`src/rtl/kbd_pkg.sv`:
```
// kbd_pkg: constants shared by the keyboard consumers downstream of kbd_ms.
//   - Set-2 make-code values for the hex keys and the edit keys
//   - kbd_ms data_type codes
//   - state encoding of the hex-entry FSM
package kbd_pkg;

  // Edit keys
  localparam logic [7:0] SC_ENTER = 8'h5A;
  localparam logic [7:0] SC_BKSP  = 8'h66;
  localparam logic [7:0] SC_ESC   = 8'h76;

  // Hex keys 0..F
  localparam logic [7:0] SC_HEX_0 = 8'h45;
  localparam logic [7:0] SC_HEX_1 = 8'h16;
  localparam logic [7:0] SC_HEX_2 = 8'h1E;
  localparam logic [7:0] SC_HEX_3 = 8'h26;
  localparam logic [7:0] SC_HEX_4 = 8'h25;
  localparam logic [7:0] SC_HEX_5 = 8'h2E;
  localparam logic [7:0] SC_HEX_6 = 8'h36;
  localparam logic [7:0] SC_HEX_7 = 8'h3D;
  localparam logic [7:0] SC_HEX_8 = 8'h3E;
  localparam logic [7:0] SC_HEX_9 = 8'h46;
  localparam logic [7:0] SC_HEX_A = 8'h1C;
  localparam logic [7:0] SC_HEX_B = 8'h32;
  localparam logic [7:0] SC_HEX_C = 8'h21;
  localparam logic [7:0] SC_HEX_D = 8'h23;
  localparam logic [7:0] SC_HEX_E = 8'h24;
  localparam logic [7:0] SC_HEX_F = 8'h2B;

  // kbd_ms code types
  localparam logic [2:0] KT_MAKE  = 3'b001;
  localparam logic [2:0] KT_BREAK = 3'b011;

  // Hex-entry FSM states
  typedef enum logic [1:0] {
    ST_EMPTY = 2'd0,
    ST_EDIT  = 2'd1,
    ST_FULL  = 2'd2
  } entry_state_t;

endpackage

```
`src/rtl/kbd_hex_decode.sv`:
```
// kbd_hex_decode: combinational Set-2 scan-code classifier.
// Ports:
//   i_code     [7:0] scan-code byte
//   o_is_hex         code is one of the 16 hex keys
//   o_nibble   [3:0] hex value of the key (0 when not a hex key)
//   o_is_enter       enter key
//   o_is_bksp        backspace key
//   o_is_esc         escape key
// At most one of o_is_hex/o_is_enter/o_is_bksp/o_is_esc is high.
module kbd_hex_decode
  import kbd_pkg::*;
(
  input  logic [7:0] i_code,
  output logic       o_is_hex,
  output logic [3:0] o_nibble,
  output logic       o_is_enter,
  output logic       o_is_bksp,
  output logic       o_is_esc
);

  // Code lookup; unknown codes leave every flag low
  always_comb begin
    o_is_hex   = 1'b1;
    o_nibble   = 4'h0;
    o_is_enter = 1'b0;
    o_is_bksp  = 1'b0;
    o_is_esc   = 1'b0;
    case (i_code)
      SC_HEX_0: o_nibble = 4'h0;
      SC_HEX_1: o_nibble = 4'h1;
      SC_HEX_2: o_nibble = 4'h2;
      SC_HEX_3: o_nibble = 4'h3;
      SC_HEX_4: o_nibble = 4'h4;
      SC_HEX_5: o_nibble = 4'h5;
      SC_HEX_6: o_nibble = 4'h6;
      SC_HEX_7: o_nibble = 4'h7;
      SC_HEX_8: o_nibble = 4'h8;
      SC_HEX_9: o_nibble = 4'h9;
      SC_HEX_A: o_nibble = 4'hA;
      SC_HEX_B: o_nibble = 4'hB;
      SC_HEX_C: o_nibble = 4'hC;
      SC_HEX_D: o_nibble = 4'hD;
      SC_HEX_E: o_nibble = 4'hE;
      SC_HEX_F: o_nibble = 4'hF;
      SC_ENTER: begin
        o_is_hex   = 1'b0;
        o_is_enter = 1'b1;
      end
      SC_BKSP: begin
        o_is_hex  = 1'b0;
        o_is_bksp = 1'b1;
      end
      SC_ESC: begin
        o_is_hex = 1'b0;
        o_is_esc = 1'b1;
      end
      default: o_is_hex = 1'b0;
    endcase
  end

endmodule

```
`src/rtl/kbd_hex_entry.sv`:
```
// kbd_hex_entry: assembles an NDIGITS-digit hex number from kbd_ms make codes.
// Ports:
//   clk, rst          system clock, asynchronous active-high reset
//   kbs_tot           one-cycle "scan code complete" strobe from kbd_ms
//   new_data  [7:0]   scan-code byte, valid with kbs_tot
//   data_type [2:0]   kbd_ms code type (only make codes are acted on)
//   entry             number being typed, newest digit in [3:0]
//   digits            number of digits currently held in entry
//   value             last committed number
//   value_valid       one-cycle pulse when value is updated by enter
//   full              high while entry holds NDIGITS digits
// Every output comes straight from a register; a key event seen at edge N
// is visible right after edge N.
module kbd_hex_entry
  import kbd_pkg::*;
#(
  parameter int NDIGITS = 4
) (
  input  logic                         clk,
  input  logic                         rst,
  input  logic                         kbs_tot,
  input  logic [7:0]                   new_data,
  input  logic [2:0]                   data_type,
  output logic [4*NDIGITS-1:0]         entry,
  output logic [$clog2(NDIGITS+1)-1:0] digits,
  output logic [4*NDIGITS-1:0]         value,
  output logic                         value_valid,
  output logic                         full
);

  localparam int W  = 4 * NDIGITS;
  localparam int CW = $clog2(NDIGITS + 1);
  localparam logic [CW-1:0] DIG_ONE  = CW'(1);
  localparam logic [CW-1:0] DIG_LAST = CW'(NDIGITS - 1);

  entry_state_t  r_state;
  logic [W-1:0]  r_entry;
  logic [CW-1:0] r_digits;
  logic [W-1:0]  r_value;
  logic          r_value_valid;
  logic          r_full;

  logic       w_is_hex;
  logic [3:0] w_nibble;
  logic       w_is_enter;
  logic       w_is_bksp;
  logic       w_is_esc;
  logic       w_key_ev;
  logic       w_push;
  logic       w_pop;
  logic       w_commit;
  logic       w_clear;

  kbd_hex_decode u_decode (
    .i_code     (new_data),
    .o_is_hex   (w_is_hex),
    .o_nibble   (w_nibble),
    .o_is_enter (w_is_enter),
    .o_is_bksp  (w_is_bksp),
    .o_is_esc   (w_is_esc)
  );

  // Only make codes are key events; break/extended strobes fall through.
  assign w_key_ev = kbs_tot && (data_type == KT_MAKE);
  assign w_push   = w_key_ev && w_is_hex   && (r_state != ST_FULL);
  assign w_pop    = w_key_ev && w_is_bksp  && (r_state != ST_EMPTY);
  assign w_commit = w_key_ev && w_is_enter && (r_state != ST_EMPTY);
  // Escape and a successful enter both empty the entry buffer.
  assign w_clear  = w_key_ev && (w_is_esc || w_commit);

  // Entry FSM with shift register, digit counter and commit register
  always_ff @(posedge clk or posedge rst) begin
    if (rst) begin
      r_state       <= ST_EMPTY;
      r_entry       <= '0;
      r_digits      <= '0;
      r_value       <= '0;
      r_value_valid <= 1'b0;
      r_full        <= 1'b0;
    end else begin
      r_value_valid <= 1'b0;
      case (r_state)
        ST_EMPTY, ST_EDIT, ST_FULL: begin
          if (w_push) begin
            r_entry  <= {r_entry[W-5:0], w_nibble};
            r_digits <= r_digits + DIG_ONE;
            if (r_digits == DIG_LAST) begin
              r_state <= ST_FULL;
              r_full  <= 1'b1;
            end else begin
              r_state <= ST_EDIT;
              r_full  <= 1'b0;
            end
          end else if (w_pop) begin
            r_entry  <= {4'h0, r_entry[W-1:4]};
            r_digits <= r_digits - DIG_ONE;
            r_full   <= 1'b0;
            r_state  <= (r_digits == DIG_ONE) ? ST_EMPTY : ST_EDIT;
          end else if (w_clear) begin
            if (w_commit) begin
              r_value       <= r_entry;
              r_value_valid <= 1'b1;
            end
            r_entry  <= '0;
            r_digits <= '0;
            r_full   <= 1'b0;
            r_state  <= ST_EMPTY;
          end
        end
        default: begin
          // Unreachable encoding: drop the partial entry and start over.
          r_entry  <= '0;
          r_digits <= '0;
          r_full   <= 1'b0;
          r_state  <= ST_EMPTY;
        end
      endcase
    end
  end

  assign entry       = r_entry;
  assign digits      = r_digits;
  assign value       = r_value;
  assign value_valid = r_value_valid;
  assign full        = r_full;

endmodule
```
`config.mk`:
```
export PLATFORM = asap7
export DESIGN_NAME = kbd_hex_entry
export DESIGN_NICKNAME = d
export VERILOG_FILES = /design/src/rtl/kbd_pkg.sv /design/src/rtl/kbd_hex_decode.sv /design/src/rtl/kbd_hex_entry.sv
export SDC_FILE = /design/constraint.sdc
export NUM_CORES = 1
export LEC_CHECK = 0
export BUFFER_PORTS_ARGS = -buffer_cell BUFx2_ASAP7_75t_R
export CAP_MARGIN = 20
export CORE_MARGIN = 1.5
export CORE_UTILIZATION = 50
export CORNER = TC
export DETAILED_ROUTE_END_ITERATION = 10
export GPL_ROUTABILITY_DRIVEN = 1
export PLACE_DENSITY = 0.88
export SLEW_MARGIN = 15
export SYNTH_ARGS = -nofsm -noshare
export SYNTH_HDL_FRONTEND = slang
export SYNTH_SLANG_ARGS = --single-unit
export TNS_END_PERCENT = 20
```
`constraint.sdc`:
```
# times in ps, capacitances in fF
create_clock -name clk -period 370 [get_ports clk]
set_clock_uncertainty 5 [all_clocks]
set_input_delay 74 -clock clk [delete_from_list [all_inputs] [get_ports clk]]
set_output_delay 74 -clock clk [all_outputs]
set_load 10 [all_outputs]
```
### Word-level counts from Yosys, hierarchy flattened

Cells that the tools add are included.

| storage, ports and cells | value |
|---|---|
| flip-flop bits (word level) | 39 |
| input port bits | 14 |
| logic and storage cells | 79 |
| output and inout port bits | 37 |

| cells by class | value |
|---|---|
| reductions and logical operators | 14 |
| mux-type cells | 29 |
| bitwise gates (word level) | 2 |
| $add $sub $neg | 2 |
| equality and inequality tests | 26 |

Operators by type and width:

| cell | number |
|---|---|
| $eq 8x6->1 const B | 11 |
| $mux 16 | 4 |
| $pmux 4 s15 | 1 |
| $eq 8x7->1 const B | 5 |
| $eq 8x5->1 const B | 3 |
| $reduce_or 16->1 | 1 |
| $mux 1 | 15 |
| $mux 3 | 4 |
| $mux 2 | 5 |
| $logic_and 1x1->1 | 8 |
| $eq 3x1->1 const B | 2 |
| $reduce_and 5->1 | 1 |
| $ne 4x4->1 const B | 1 |
| $add 3x1->3 const B | 1 |
| $eq 3x2->1 const B | 1 |
| $reduce_or 3->1 | 1 |
| $sub 3x1->3 const B | 1 |
| $eq 2x1->1 const B | 1 |
| $eq 2x2->1 const B | 1 |
| $logic_not 2->1 | 1 |
| $ne 2x2->1 const B | 1 |
| $not 1->1 | 2 |
| $reduce_bool 2->1 | 1 |
| $logic_or 1x1->1 | 1 |

### Longest topological paths before layout

| logic depth | value |
|---|---|
| depth after elaboration | 10 |
| depth in mapped cells | 10 |

### Cells and area by module

From an unflattened synthesis, not the netlist that was laid out.

| unflattened totals | value |
|---|---|
| cells, all modules | 250 |
| area, all modules | 33.767 um2 |

By module, submodules not included:

| module | cells an instance | instances | area an instance (um2) |
|---|---|---|---|
| kbd_hex_entry | 187 | 1 | 27.585 |
| kbd_hex_decode | 63 | 1 | 6.182 |

### Least setup slack after synthesis

OpenSTA, ideal clock, no wires.

| path | value |
|---|---|
| path type | input to register |
| start | input new_data[0] |
| end | register r_value[0], in the netlist value[0] |
| setup slack | -5.4 ps |
| buffers on the path | 3 |
| data required time | 341.5 ps |
| stages on the path | 10 |
| library setup time | 23.5 ps |
| arrival | 346.8 ps |
| cell sequence | BUFx4f INVx1 AND4x1 AND4x1 AND4x1 AOI21x1 BUFx3 BUFx2 AND4x1 AOI21x1 |

| between the ends | value |
|---|---|
| cells in the longest elaborated chain, start to end | 7 |
| elaborated cells on any way between the ends | 35 |
| those cells by class | eq/ne (19); mux (4); bitwise (2); reduce/logical (10) |

Ends and longest elaborated chain:

| element | RTL line | RTL |
|---|---|---|
| start: declaration | kbd_hex_entry.sv:22 | `input logic [7:0] new_data,` |
| $eq 8x7->1, or another cell as far along | kbd_hex_decode.sv:28 | `case (i_code)` |
| $reduce_or 16->1 (no line) / $mux 1 (equally long branches) | -- |  |
| $mux 1 / $logic_and 1x1->1 (equally long branches) | kbd_hex_decode.sv:28, kbd_hex_entry.sv:67 |  |
| $logic_and 1x1->1 (on tied branches) | kbd_hex_entry.sv:65, kbd_hex_entry.sv:67 |  |
| $logic_and 1x1->1 / $logic_or 1x1->1 (equally long branches) | kbd_hex_entry.sv:65, kbd_hex_entry.sv:69 |  |
| $not 1->1 (no line) / $logic_and 1x1->1 (equally long branches) | -- |  |
| $reduce_and 5->1 (no line) (*) | -- |  |
| end signal: assignment | kbd_hex_entry.sv:101 | `r_value <= r_entry;` |
| end: declaration | kbd_hex_entry.sv:39 | `logic [W-1:0] r_value;` |

Mark *: on every way between the ends. The rest lies on a longest branch, timed or not.
A chain may end at the register's enable or synchronous reset.

### Worst setup path in the final report

| path | value |
|---|---|
| start | input new_data[4] |
| end | register r_value[7], in the netlist value[7] |

The elaborated chain is that of the path after synthesis.

==> flow_summary.ini <==
[detailed_routing]
totalWireLength_um = 698
viasPerCell = 6.612
drcViolationCount = 0
drt_first_pass_iters = 4
ant_nets = 0
dr_total_vias = 2678
initialDrtViolationCount = 114
wl_per_cell_um = 1.723

[global_route]
grt_pass1_vias = 2541
overflow = 0
grt_pass1_wl_mm = 1.165
grt_util_all_layers = 0.06947
grt_max_degree = 39

[critical_path]
path_max_fanout = 19
crit_top_cell = BUFx6f
crit_buf_inv = 4
ff2ff_path_depth = 8
path_delay_family = compound AO/OA/AOI/OAI gates
crit_type = input port to flop
cp_data_required_time_ps = 410
critPathLaunchType = input port
regToRegStartpoint = r_state[1]
cpMaxStageDelayCell = AND4x2
cp-end-kind = flop
ff2ff_setup_slack_ps = 60
cpPeakStageDelay_ps = 43
r2r_end = value[7]
path_cells = BUFx2 > INVx1 > AND4x2 > OAI21x1 > OA211x2 > AO221x2 > BUFx6f > NAND3x2 > BUFx6f > AOI21x1
worstPathArrival_ps = 360

[floorplanning]
die_area_sq_um = 127.7
coreArea_sq_um = 66.92
die_x_um = 11.30
row_count = 30
fp.dieH_um = 11.30
initial_core_util = 0.5146
pin_count = 51

[synth]
synthXorXnorAreaFrac = 0.01439
synth_seq_cells = 38
synth.avg_cell_area_sq_um = 0.1400
yosys.area_share.simple = 0.2146
synth_seq_area_share = 0.4183
ys.flop_type = DFFASRHQNx1
netlist_area_sq_um = 34.44
ys_types = 40
synth_compound_area_frac = 0.2333
synth_comb_area_leader = compound AO/OA/AOI/OAI gates
async_flop_share = 1.000
synthAdderAreaFrac = 0
yosysWarningCount = 1
netlist_instances = 246

[min_path]
worstHoldPathType = input port to asynchronous set/reset pin

[power]
leakagePower_uw = 0.03708
power.total_uw = 205.8
vdd_ir_drop_max_mv = 1.476
power.density_mw_per_mm2 = 4838

[layout]
diodes = 0
nFillCells = 358
drive_gt1_frac = 0.3391
multi_input_area_sq_um = 15.94
seqCellArea_sq_um = 14.41
nets = 358
areaGrowthSynthToFinish_pct = 23.54

[clocking]
cts_buffer_depth = 2
cts_hold_buf = 0
numCtsBuffers = 5
ctsHtreeMaxLevel = 2
cts_resized = 0
clk_latency_ps = 53
post-cts-setup-buffer-count = 0
cts-root-buf = BUFx2
path_clk_slew_ps = 35
cts_tree = done
cts_sinks = 38

[timing]
worstMarginPinSlew_ps = 111.1
hold_viol = 0
min_period_over_period = 0.8655
fin_crit_ps = 320.2
max_slew_margin = 0.6529
tns_ps = 0
fmax_mhz = 3123
maxSlewViolCount = 0
setup_viol = 0
grt_setup_unrepaired = no

[run]
cap_violations = 0

[status]
status = finished, final reports clean

[placement]
port_buffers = 50
dp_hpwl_um = 578.4
gp_congestion = 0.5447
## Yosys cell counts (5+ instances only)
master       instances  area [sq um]
AND3x1               5        0.4374
AND2x2               5        0.4374
INVx1               53         2.318
OAI21x1              5        0.5832
AOI21x1             18         2.100
NAND2x1              9        0.7873
BUFx2                8        0.5832
OR3x1               11        0.9623
AND4x1              25         2.552
DFFASRHQNx1         38         14.41
AO21x1               5        0.4374
AO222x2             12         2.100
OR4x1                5        0.5103
## sequential cells by signal (all words and copies together), names as in the netlist
name / cells
r_state: 2
digits: 3
value: 16
value_valid: 1
entry: 16
## where the power goes
| group | internal [uW] | leakage (uW) | switching, uW | total, uW |
|---|---|---|---|---|
| Combinational | 15.7 | 0.0298 | 32.0 | 47.7 |
| Clock | 25.0 | 0.000733 | 39.3 | 64.3 |
| Sequential | 89.6 | 0.00652 | 4.11 | 93.7 |
| Total | 130 | 0.0371 | 75.5 | 206 |
## area by class of cell
type,instances,area share
multi-input combinational,137,0.3746
sequential,38,0.3386
timing repair buffer,71,0.1357
inverter,53,0.05483
tap,60,0.04112
tie,38,0.03907
clock inverter,2,0.003427
clock buffer,6,0.01268
## worst max path at each step
| stage | depth (start not counted) | from | end |
|---|---|---|---|
| 2_1_floorplan | 10 | new_data[3] | value[0] |
| 3_3_place_gp | 9 | new_data[4] | r_state[0] |
| 3_5_place_dp | 10 | new_data[6] | value[3] |
| 4_1_cts | 10 | new_data[6] | value[3] |
| 5_1_grt | 10 | new_data[4] | value[7] |
| 6_report | 10 | new_data[4] | value[7] |
## cell usage in the layout (no fill, tap or decap), types with 3 or more instances in the layout
cell	count
NAND2x1	9
DFFASRHQNx1	38
AOI21x1	18
AND4x1	24
TIEHIx1	38
BUFx3	16
AO222x2	12
AO21x1	5
OA21x2	3
AND2x2	5
AND3x1	5
INVx1	52
BUFx6f	5
OAI21x1	5
OR4x1	5
OR3x1	11
BUFx2	55
AO22x1	4
OA211x2	4
## tightest hold or removal path: cells and delay by family
family / cells / cell delay [ps]
buffers and inverters: 3 / 70
## logic make-up after synthesis
family | Yosys count
xor+xnor | 3
compound gates | 61
simple gates | 73
other cells | 1
buf+inv | 70
flops | 38
## metal layers
layer,wire [um],vias up,part of all wire,track usage
M1,-,1030,-,-
M2,241,1430,0.35,0.1493
M3,357,200,0.51,0.1473
M4,83,18,0.12,0.02152
M5,15,0,0.021,0.01892
M6,0,0,0,0
M7,0,-,0,0
## metrics by stage
stage	cells	cell area [sq um]	setup slack, ps	utilization	hold slack [ps]
2_1_floorplan	283	36.14	3.917	-	51.17
3_3_place_gp	397	41.86	3.459	0.6255	53.14
3_5_place_dp	397	41.86	0.7540	0.6255	53.45
4_1_cts	405	42.54	54.89	0.6357	49.15
5_1_grt	405	42.54	45.05	0.6357	48.15
6_report	405	42.54	49.78	0.6357	48.02
Note: power is estimated with default switching activity, not from simulation.
